--- config.mk ---
export PLATFORM = ihp-sg13g2
export DESIGN_NAME = instruction_fetch
export DESIGN_NICKNAME = d
export VERILOG_FILES = /design/src/rtl/instruction_fetch.sv
export SDC_FILE = /design/constraint.sdc
export NUM_CORES = 1
export LEC_CHECK = 0
export BUFFER_PORTS_ARGS = -buffer_cell sg13g2_buf_2
export CAP_MARGIN = 5
export CORE_MARGIN = 22
export CORE_UTILIZATION = 30
export CTS_CLUSTER_SIZE = 6
export DETAILED_ROUTE_END_ITERATION = 12
export PLACE_DENSITY = 0.6
export SYNTH_ARGS = -nofsm -noshare
export SYNTH_HDL_FRONTEND = slang
export SYNTH_SLANG_ARGS = --single-unit
export TNS_END_PERCENT = 20
--- constraint.sdc ---
create_clock -name clk -period 1.1 [get_ports clk]
set_input_delay 0.11 -clock clk [delete_from_list [all_inputs] [get_ports clk]]
set_output_delay 0.11 -clock clk [all_outputs]
set_load 0.005 [all_outputs]
--- src/rtl/instruction_fetch.sv ---
// Fetch stage: owns the PC, addresses instruction memory, and registers the
// returned word into IF/ID with redirect, stall and flush handling.
module instruction_fetch #(
  parameter int          ADDR_WIDTH = 7,
  parameter int unsigned RESET_PC   = 0,
  parameter int          CNT_WIDTH  = 16
) (
  input  logic                  clk,
  input  logic                  reset,
  input  logic                  stall,
  input  logic                  flush,
  input  logic                  branch_taken,
  input  logic signed [15:0]    branch_offset,
  input  logic                  jump,
  input  logic [25:0]           jump_target,
  input  logic [31:0]           instruction,
  output logic [ADDR_WIDTH-1:0] im_readAddr,
  output logic [31:0]           ifid_instr,
  output logic [ADDR_WIDTH-1:0] ifid_pc_plus1,
  output logic                  ifid_valid,
  output logic [CNT_WIDTH-1:0]  fetch_count
);

  localparam logic [ADDR_WIDTH-1:0] RESET_PC_W = RESET_PC[ADDR_WIDTH-1:0];

  function automatic logic [CNT_WIDTH-1:0] sat_inc(input logic [CNT_WIDTH-1:0] v);
    return (&v) ? v : v + 1'b1;
  endfunction

  logic [ADDR_WIDTH-1:0] r_pc_p0;
  logic [31:0]           r_ifid_instr_p1;
  logic [ADDR_WIDTH-1:0] r_ifid_pc1_p1;
  logic                  r_ifid_vld_p1;
  logic [CNT_WIDTH-1:0]  r_fetch_count;

  logic                  w_redirect;
  logic                  w_bubble;
  logic                  w_load;
  logic [ADDR_WIDTH-1:0] w_pc_plus1;
  logic [ADDR_WIDTH-1:0] w_branch_tgt;
  logic [ADDR_WIDTH-1:0] w_pc_next;
  logic                  w_unused;

  // Only the low ADDR_WIDTH bits of the target and offset matter after wrap.
  assign w_unused     = ^{jump_target[25:ADDR_WIDTH], branch_offset[15:ADDR_WIDTH]};

  assign w_redirect   = jump | branch_taken;
  assign w_bubble     = flush | w_redirect;
  assign w_load       = !w_bubble && !stall;
  assign w_pc_plus1   = r_pc_p0 + 1'b1;
  assign w_branch_tgt = r_ifid_pc1_p1 + branch_offset[ADDR_WIDTH-1:0];

  always_comb begin
    w_pc_next = w_pc_plus1;
    if (jump)              w_pc_next = jump_target[ADDR_WIDTH-1:0];
    else if (branch_taken) w_pc_next = w_branch_tgt;
    else if (stall)        w_pc_next = r_pc_p0;
  end

  // Stage p0 -> p1: PC advance and IF/ID capture
  always_ff @(posedge clk) begin
    if (reset) begin
      r_pc_p0         <= RESET_PC_W;
      r_ifid_instr_p1 <= '0;
      r_ifid_pc1_p1   <= '0;
      r_ifid_vld_p1   <= 1'b0;
      r_fetch_count   <= '0;
    end else begin
      r_pc_p0 <= w_pc_next;
      if (w_bubble) begin
        r_ifid_instr_p1 <= '0;
        r_ifid_vld_p1   <= 1'b0;
      end else if (w_load) begin
        r_ifid_instr_p1 <= instruction;
        r_ifid_pc1_p1   <= w_pc_plus1;
        r_ifid_vld_p1   <= 1'b1;
      end
      if (w_load) r_fetch_count <= sat_inc(r_fetch_count);
    end
  end

  assign im_readAddr   = r_pc_p0;
  assign ifid_instr    = r_ifid_instr_p1;
  assign ifid_pc_plus1 = r_ifid_pc1_p1;
  assign ifid_valid    = r_ifid_vld_p1;
  assign fetch_count   = r_fetch_count;

endmodule

==> results of run 1 <==
-- area by class of cell --
cell class | count | area [um2]
clock buffers | 31 | 851
clock inverters | 1 | 5.44
fillers | 1252 | 10800
inverters | 12 | 65.3
multi-input cells | 291 | 2820
flip-flops and latches | 63 | 3100
tie cells | 63 | 457
repair buffers | 203 | 1810
-- through the flow --
| stage | hold WS [ns] | power (uW) | setup TNS, ns |
|---|---|---|---|
| after global routing | 0.00102 | 6970 | -0.880 |
| after global placement | 0.278 | 3570 | -0.150 |
| final | 0.0135 | 6760 | -0.00503 |
| after floorplan | 0.220 | 3390 | -0.00553 |
| after CTS | 0.00173 | 6820 | -0.00533 |
| after detailed placement | 0.280 | 3580 | -0.784 |
-- tightest hold or removal path: stages --
cell	delay, ns
buf_2	0.06
nor2_1	0.06
nor3_1	0.04
-- cells in the mapped netlist, drive strengths merged --
cell type	instances
tiehi	1
xor2	7
nand2b	25
a22oi	2
nor4	4
and2	5
inv	12
nor2b	4
or4	1
a21o	3
or2	4
dfrbpq	63
nor2	71
or3	2
nand4	5
mux2	1
nand3b	1
nand3	11
xnor2	16
and4	5
a21oi	18
a221oi	7
nor3	33
and3	8
o21ai	37
nand2	21
buf	21
-- where the power goes --
part           internal (uW)  switching, uW  total, uW
Combinational            183            220        403
Clock                   2320            866       3180
Sequential              3160           20.3       3180
Total                   5660           1110       6760
-- per-layer routing --
layer	vias up	share of wire, %	GRT usage [%]
Metal5	-	0.13	0
Metal4	2	2.2	0
Metal3	64	43	9.70
Metal2	1540	54	15.5
Metal1	1851	-	-
-- worst min-delay path by stage --
stage,cells past startpoint,endpoint,slack (ns),from
global placement,2,ifid_valid$_SDFFE_PP0P_,0.28,ifid_valid$_SDFFE_PP0P_
global route,3,ifid_instr[14]$_SDFFE_PP0P_,0.001,instruction[14]
detailed placement,2,ifid_valid$_SDFFE_PP0P_,0.28,ifid_valid$_SDFFE_PP0P_
CTS,3,ifid_instr[29]$_SDFFE_PP0P_,0.002,instruction[29]
finish,3,ifid_instr[13]$_SDFFE_PP0P_,0.01,instruction[13]
floorplan,2,im_readAddr[0]$_SDFFE_PP0P_,0.22,jump_target[0]
-- logic make-up after synthesis --
kind of cell              Yosys count  share of synthesized area (%)
and+or+nand+nor                   200                           28.9
buffers and inverters              33                           3.58
xor gates and xnor gates           23                           5.49
muxes                               1                          0.299
other                               1                          0.119
DFF                                63                           50.8
AOI/OAI and AO/OA                  67                           10.9
-- flip-flops by register name (all words and copies together), names as in the netlist --
register and count:
fetch_count 16, ifid_valid 1, ifid_instr 32, im_readAddr 7, ifid_pc_plus1 7
-- repair_timing --
item                                    4_1_cts  5_1_grt
endpoints found under the hold margin         6        1
setup buffers                                 3        3
gates cloned                                  0        0
hold buffers                                  6        1
pin swaps                                     5        8
resized for setup                             6        6
endpoints found under the setup margin       13       18
==> out/metrics.csv, run 1 <==
metric,value,unit
status,"complete, but fails checks",
violations,"fanout limit, setup timing",
r2r-start,fetch_count[0]$_SDFFE_PP0P_,
track_usage,6.13,%
cp-end-kind,flip-flop,
die_width,186,um
setup_ws,-0.00416,ns
fin_util,45.8,%
cpMaxStageDelayCell,dfrbpq_2,
metal2_length,8470,um
slew_violations,0,
p_per_area,743,nW/um2
vdd_ir_drop_max,10.3,mV
rsz0062_at_grt,true,
synth_cell_types,29,
clk_latency,0.29,ns
yosysWarnings,1,
drv_fanout,1,
crit_end,fetch_count[15]$_SDFFE_PP0P_,
worstSetupStartpointType,flip-flop,
slowest_delay,0.19,ns
htree_levels,4,
final_common_cell,buf_2,
die_y,186,um
synthCells,388,
place_area,8030,um2
via_count,3457,
avgSynthCellArea,15.7,um2
reg2reg_to,fetch_count[15]$_SDFFE_PP0P_,
drv_cap,0,
antenna_found_initial,0,
cp_common_cell,nand4_1,
port_buffers,114,
critical_path_required,1.26,ns
metal3_length,6800,um
crit_cells,6,
synth.area.top_cells,"dfrbpq_1 51%, nor2_1 8.5%, o21ai_1 5.5%",
timing.final.crit_share,100,%
viasPerCell,5.21,
preCtsSetupSlack,-0.0715,ns
cts_root_buffer,buf_8,
design_area,9110,um2
clk_path_buf_depth,2,
start_util,30.6,%
skew,0.00171,ns
clock.fmax,906,MHz
path_class,flip-flop to flip-flop,
antenna_cells,0,
crit_path_start,fetch_count[0]$_SDFFE_PP0P_,
worstPathMaxFanout,5,
ys_seq_area_share,50.8,%
instances_no_fill,664,
fin_nets,731,
hp-class,primary input to flip-flop,
grt_pass1_vias,3512,
worstMarginPinSlew,0.227,ns
synth_area,6080,um2
drt-initial-drc-count,160,
cts_tree,built,
final_layout_size_suffix_gt1_share,24.5,%
drt-total-wl,15600,um
drc,0,
critPathTopFamily,simple AND/OR/NAND/NOR gates,
synth_top_area_share,50.8,%
crit_buf_inv,1,
rows,37,
pin_count,143,
overflow,0,
drt_first_pass_iters,4,
hpwl,12600,um
power_leakage,0.719,uW
area_delta_synth_final,49.9,%
n_tap_cell,0,
period_needed,1.10,ns
wire_per_inst,23.6,um
drtAntennaViolNets,0,
fp.coreArea,19900,um2
ff2ff_setup_slack,-0.004,ns
cts.clk_slew.worst_paths,0.03,ns
slew_headroom,90.9,%
cts_buffers,17,
dp_cells,619,
synth_top_area_cell,dfrbpq_1,
final_cell_mix,"126 x buf_2, 79 x buf_1, 70 x nor2_1",
crit_chain,and4_1 -> nand4_1 -> buf_2 -> nor3_2 -> nand4_1 -> a21oi_1,
gp_congestion,0.552,
rr_worst_depth,6,
hold_viol,0,
crit_arrival,1.27,ns
cts.sinks,63,
ys_seq_elements,63,
setup_viol,2,
die_area,34700,um2
grt_max_degree,17,
grt_pass1_wl,23400,um
wl_metal4,349,um
No activity file was read; power rests on OpenSTA's default activity.
==> inputs of run 2 (changes only) <==
- CAP_MARGIN: 5 -> not set
- CORE_UTILIZATION: 30 -> 32
- PLACE_DENSITY: 0.6 -> 0.63
- clock period: 1.1 -> 1 ns (I/O delays scaled with it)
==> run 2 against run 1 <==
Compared with the run above:
- the run still ends with fanout limit, setup timing unresolved
- critical path depth is the same
- wire length grew 5.7%
- register-to-register slack lost 0.097 ns
- cell count grew 8.0%
- final area grew 3.8%
- count of clock-buffer cells in the layout is the same
- critical path type unchanged
- critical endpoint is now fetch_count[2]$_SDFFE_PP0P_
- largest cell class unchanged
==> out/metrics.csv, run 2 (synthesis results as in run 1) <==
metric,value,unit
metal3_length,6690,um
metal2_length,9190,um
cts.clk_slew.worst_paths,0.03,ns
cts_root_buffer,buf_4,
period_needed,1.10,ns
ff2ff_setup_slack,-0.10,ns
crit_arrival,1.30,ns
final_common_cell,buf_2,
cts_buffers,17,
path_class,flip-flop to flip-flop,
p_per_area,650,nW/um2
report.power.total,6150,uW
slowest_delay,0.18,ns
violations,"fanout limit, setup timing",
cts.sinks,63,
critPathTopFamily,simple AND/OR/NAND/NOR gates,
crit_chain,and4_1 -> nand4_1 -> buf_2 -> nor3_1 -> nor3_1 -> nor3_1,
htree_levels,4,
drv_cap,0,
gp_congestion,0.564,
drt-total-wl,16500,um
critical_path_required,1.20,ns
hpwl,12700,um
wire_per_inst,23.1,um
clk_path_buf_depth,2,
setup_ws,-0.101,ns
grt_pass1_wl,25300,um
crit_buf_inv,1,
worstMarginPinSlew,0.232,ns
drt-initial-drc-count,183,
worstPathMaxFanout,3,
grt_pass1_vias,3832,
multi_input_area,2860,um2
overflow,0,
wl_metal4,659,um
viasPerCell,5.15,
slew_violations,0,
antenna_cells,0,
tns,-1.08,ns
n_tap_cell,0,
antenna_found_initial,0,
slew_headroom,90.8,%
cts_tree,built,
port_buffers,114,
setup_viol,19,
vdd_ir_drop_max,6.40,mV
fin_nets,784,
fp.coreArea,18700,um2
worstSetupStartpointType,flip-flop,
preCtsSetupSlack,-0.209,ns
drv_fanout,1,
hp-class,primary input to flip-flop,
area_delta_synth_final,55.6,%
rows,36,
hold_viol,0,
via_count,3696,
status,"complete, but fails checks",
die_y,182,um
place_area,8190,um2
grt_max_degree,17,
final_cell_mix,"133 x buf_2, 94 x buf_1, 69 x nor2_1",
cpMaxStageDelayCell,dfrbpq_2,
ff_latch_area,3100,um2
largest_reg_flops,32,
fillers,1125,
cp_common_cell,nor3_1,
rsz0062_at_grt,true,
power_leakage,0.629,uW
die_width,182,um
final_layout_size_suffix_gt1_share,24.8,%
drt_first_pass_iters,4,
die_area,33100,um2
hold_slack,0.0278,ns
drtAntennaViolNets,0,
drc,0,
pin_count,143,
clk_latency,0.33,ns
skew,0.00240,ns
clock.fmax,908,MHz
cp-end-kind,flip-flop,
timing.final.crit_share,110,%
track_usage,6.77,%
start_util,32.5,%
design_area,9460,um2
[run 2: changes by cell type in the layout (fill, tap and decap cells not counted)]
cell,change
buf_1,+15
buf_16,-16
buf_2,+7
buf_4,+4
buf_8,+14
dlygate4sd3_1,+29
nand2_1,-1
nand2_2,+1
nor2_1,-1
nor2_2,+1
nor3_1,-3
nor3_2,+3
nor4_1,-1
nor4_2,+1
[run 2: worst reg2reg max path: stages, from the launching register on]
cell	delay, ns
dfrbpq_2	0.18
and4_1	0.18
nand4_1	0.14
buf_2	0.13
nor3_1	0.17
nor3_1	0.07
nor3_1	0.10
[run 2: worst paths after layout]
path / depth (start not counted) / end / from
setup / recovery: 6 / fetch_count[2]$_SDFFE_PP0P_ / fetch_count[7]$_SDFFE_PP0P_
hold / removal: 4 / im_readAddr[0]$_SDFFE_PP0P_ / jump
setup reg to reg: 6 / fetch_count[2]$_SDFFE_PP0P_ / fetch_count[7]$_SDFFE_PP0P_
hold reg to reg: 2 / ifid_valid$_SDFFE_PP0P_ / ifid_valid$_SDFFE_PP0P_
[run 2: through the flow]
stage          utilization (%)  std cells
2_1_floorplan                -        450
3_3_place_gp              43.8        640
3_5_place_dp              43.8        640
4_1_cts                   49.9        711
5_1_grt                   50.6        717
6_report                  50.6        717
[run 2: layout make-up]
class | count | share of cell area (%)
tie cells | 63 | 4.83
multi-input cells | 291 | 30.3
clock inverters | 1 | 0.0576
flip-flops and latches | 63 | 32.8
repair buffers | 256 | 26.2
inverters | 12 | 0.691
clock buffers | 31 | 5.22
[run 2: where the power goes]
group          switching (uW)  internal [uW]
combinational             262            278
sequential               21.6           3470
clock                     756           1360
[run 2: metal layers]
layer | vias up | GRT usage (%) | part of all wire, %
Metal1 | 1949 | - | -
Metal2 | 1660 | 17.9 | 56
Metal3 | 87 | 9.86 | 40
Metal4 | 0 | 0.259 | 4.0
Metal5 | - | 0 | 0
[run 2: repair_timing]
| action | in CTS | in global routing |
|---|---|---|
| hold endpoints to repair | 38 | 0 |
| hold buffers | 36 | 0 |
| endpoints found under the setup margin | 22 | 33 |
| pin swaps | 17 | 17 |
| setup buffers | 3 | 6 |
| resized for setup | 6 | 18 |
==> inputs of run 3 (changes only) <==
- MAX_ROUTING_LAYER: not set -> Metal4
- PLACE_DENSITY: 0.63 -> 0.61
- clock period: 1 -> 1.2 ns (I/O delays scaled with it)
==> run 3 against run 2 <==
Compared with the run above:
- the run ends with fanout limit unresolved
- flip-flop and latch count did not move
- hold slack improved by 0.028 ns
- via count fell by 6.3%
- wire length fell by 7.0%
- largest cell class unchanged
- sequential power fell by 17%
- critical path depth did not move
- clock power fell by 25%
- cell count fell by 8.2%
- fmax fell by 2.8%
- non-clock buffer count fell by 45
- total power fell by 20%
==> out/metrics.csv, run 3 (synthesis results as in run 1) <==
metric,value,unit
status,"complete, but fails checks",
p_int,4100,uW
slew_headroom,89.4,%
pin_count,143,
die_area,33100,um2
hold_end,im_readAddr[5]$_SDFFE_PP0P_,
drv_cap,0,
metal2_usage,16.4,%
cts.sinks,63,
rows,36,
period_needed,1.13,ns
drtAntennaViolNets,0,
grt_use_metal4,0.259,%
drv_fanout,1,
grt_pass1_wl,23500,um
ff2ff_setup_slack,0.07,ns
via_count,3462,
place_area,7850,um2
final_layout_size_suffix_gt1_share,21.0,%
htree_levels,4,
skew,0.00492,ns
worstSetupStartpointType,flip-flop,
design_area,8840,um2
port_buffers,114,
clock.fmax,883,MHz
clk_path_buf_depth,2,
critical_path_required,1.39,ns
switching_power,802,uW
worstPathMaxFanout,3,
area_delta_synth_final,45.5,%
hpwl,12200,um
cts_root_buffer,buf_4,
rsz0062_at_grt,true,
rr_worst_depth,6,
fin_nets,739,
n_tap_cell,0,
gp_congestion,0.672,
wire_per_inst,23.4,um
r2r-start,fetch_count[7]$_SDFFE_PP0P_,
grt_max_degree,17,
drt-initial-drc-count,126,
drt_first_pass_iters,4,
crit_arrival,1.33,ns
viasPerCell,5.26,
path_class,flip-flop to flip-flop,
start_util,32.5,%
clk_latency,0.33,ns
antenna_found_initial,0,
violations,fanout limit,
cts_tree,built,
swShare,16.3,%
grtUsagemetal3,9.75,%
final_cell_mix,"118 x buf_2, 71 x nor2_1, 63 x dfrbpq_1, 63 x tiehi, 57 x buf_1",
power_leakage,0.664,uW
reg2reg_to,fetch_count[2]$_SDFFE_PP0P_,
die_width,182,um
fillers,1126,
final_common_cell,buf_2,
grt_pass1_vias,3555,
p_per_area,555,nW/um2
hp-start,jump_target[5],
hp-class,primary input to flip-flop,
slew_violations,0,
largest_reg_flops,32,
worstMarginPinSlew,0.265,ns
power_frac_seq,59.3,%
power_frac_comb,8.5,%
timing.final.crit_share,94.4,%
vdd_ir_drop_max,18.1,mV
drt-total-wl,15400,um
cts.clk_slew.worst_paths,0.03,ns
die_y,182,um
top_usage_layer,Metal2,
overflow,0,
track_usage,8.90,%
hold_viol,0,
cp-end-kind,flip-flop,
hold_slack,0.0558,ns
drc,0,
setup_viol,0,
clockPowerShare,32.3,%
fp.coreArea,18700,um2
hold_path_depth,4,
antenna_cells,0,
cts-resized-gates,0,
cts_buffers,17,
run 3: changes by cell type in the layout (fill, tap and decap cells not counted), sizes merged:
cell and delta:
dlygate4sd3 -1, buf -58
run 3: worst max-delay path: stages, from the launching register on:
cell and delay (ns):
dfrbpq_1 0.18, and4_1 0.19, nand4_1 0.15, buf_1 0.12, nor3_1 0.18, nor3_1 0.07
nor3_1 0.10
run 3: what timing repair did:
action / CTS / global route
setup endpoints to repair: 0 / 5
endpoints found under the hold margin: 33 / 2
setup buffers: 0 / 3
hold buffers: 33 / 2
run 3: metrics by stage:
step                      setup WS, ns  total power [uW]  setup TNS, ns  util [%]  instances
after CTS                       0.0278              4950              0      47.0        653
after detailed placement        0.0376              3270              0      42.0        602
final                           0.0669              4910              0      47.3        658
after global routing           -0.0168              5080        -0.0460      47.3        658
after global placement          0.0427              3270              0      42.0        602
after floorplan                 0.0580              3110              0         -        450
run 3: power by group through the flow:
stage / sequential (uW) / combinational [uW] / clock (uW)
detailed placement: 2940 / 339 / 0
CTS: 2910 / 405 / 1640
global placement: 2940 / 333 / 0
global route: 2910 / 460 / 1710
finish: 2910 / 416 / 1580
floorplan: 2940 / 170 / 0
run 3: cell type report:
cell class / count / area (um2) / share of cell area, %
Clock inverter: 1 / 5.44 / 0.0616
Timing Repair Buffer: 211 / 2070 / 23.4
Inverter: 12 / 65.3 / 0.739
Clock buffer: 17 / 392 / 4.43
Multi-Input combinational cell: 291 / 2770 / 31.3
Tie cell: 63 / 457 / 5.17
Sequential cell: 63 / 3090 / 34.9
run 3: layer usage:
metal	up-vias	routed length [um]
Metal1	1853	-
Metal2	1537	8440
Metal3	72	6490
Metal4	0	441
Metal5	-	0
run 3: worst max path at each step:
stage / depth (start not counted) / start / to / slack [ns]
final: 6 / fetch_count[7]$_SDFFE_PP0P_ / fetch_count[2]$_SDFFE_PP0P_ / 0.07
after floorplan: 5 / fetch_count[5]$_SDFFE_PP0P_ / fetch_count[6]$_SDFFE_PP0P_ / 0.06
after global placement: 7 / stall / ifid_pc_plus1[2]$_SDFFE_PP0P_ / 0.04
after CTS: 5 / ifid_pc_plus1[1]$_SDFFE_PP0P_ / im_readAddr[5]$_SDFFE_PP0P_ / 0.03
after global routing: 5 / ifid_pc_plus1[1]$_SDFFE_PP0P_ / im_readAddr[6]$_SDFFE_PP0P_ / -0.02
after detailed placement: 7 / stall / ifid_instr[13]$_SDFFE_PP0P_ / 0.04
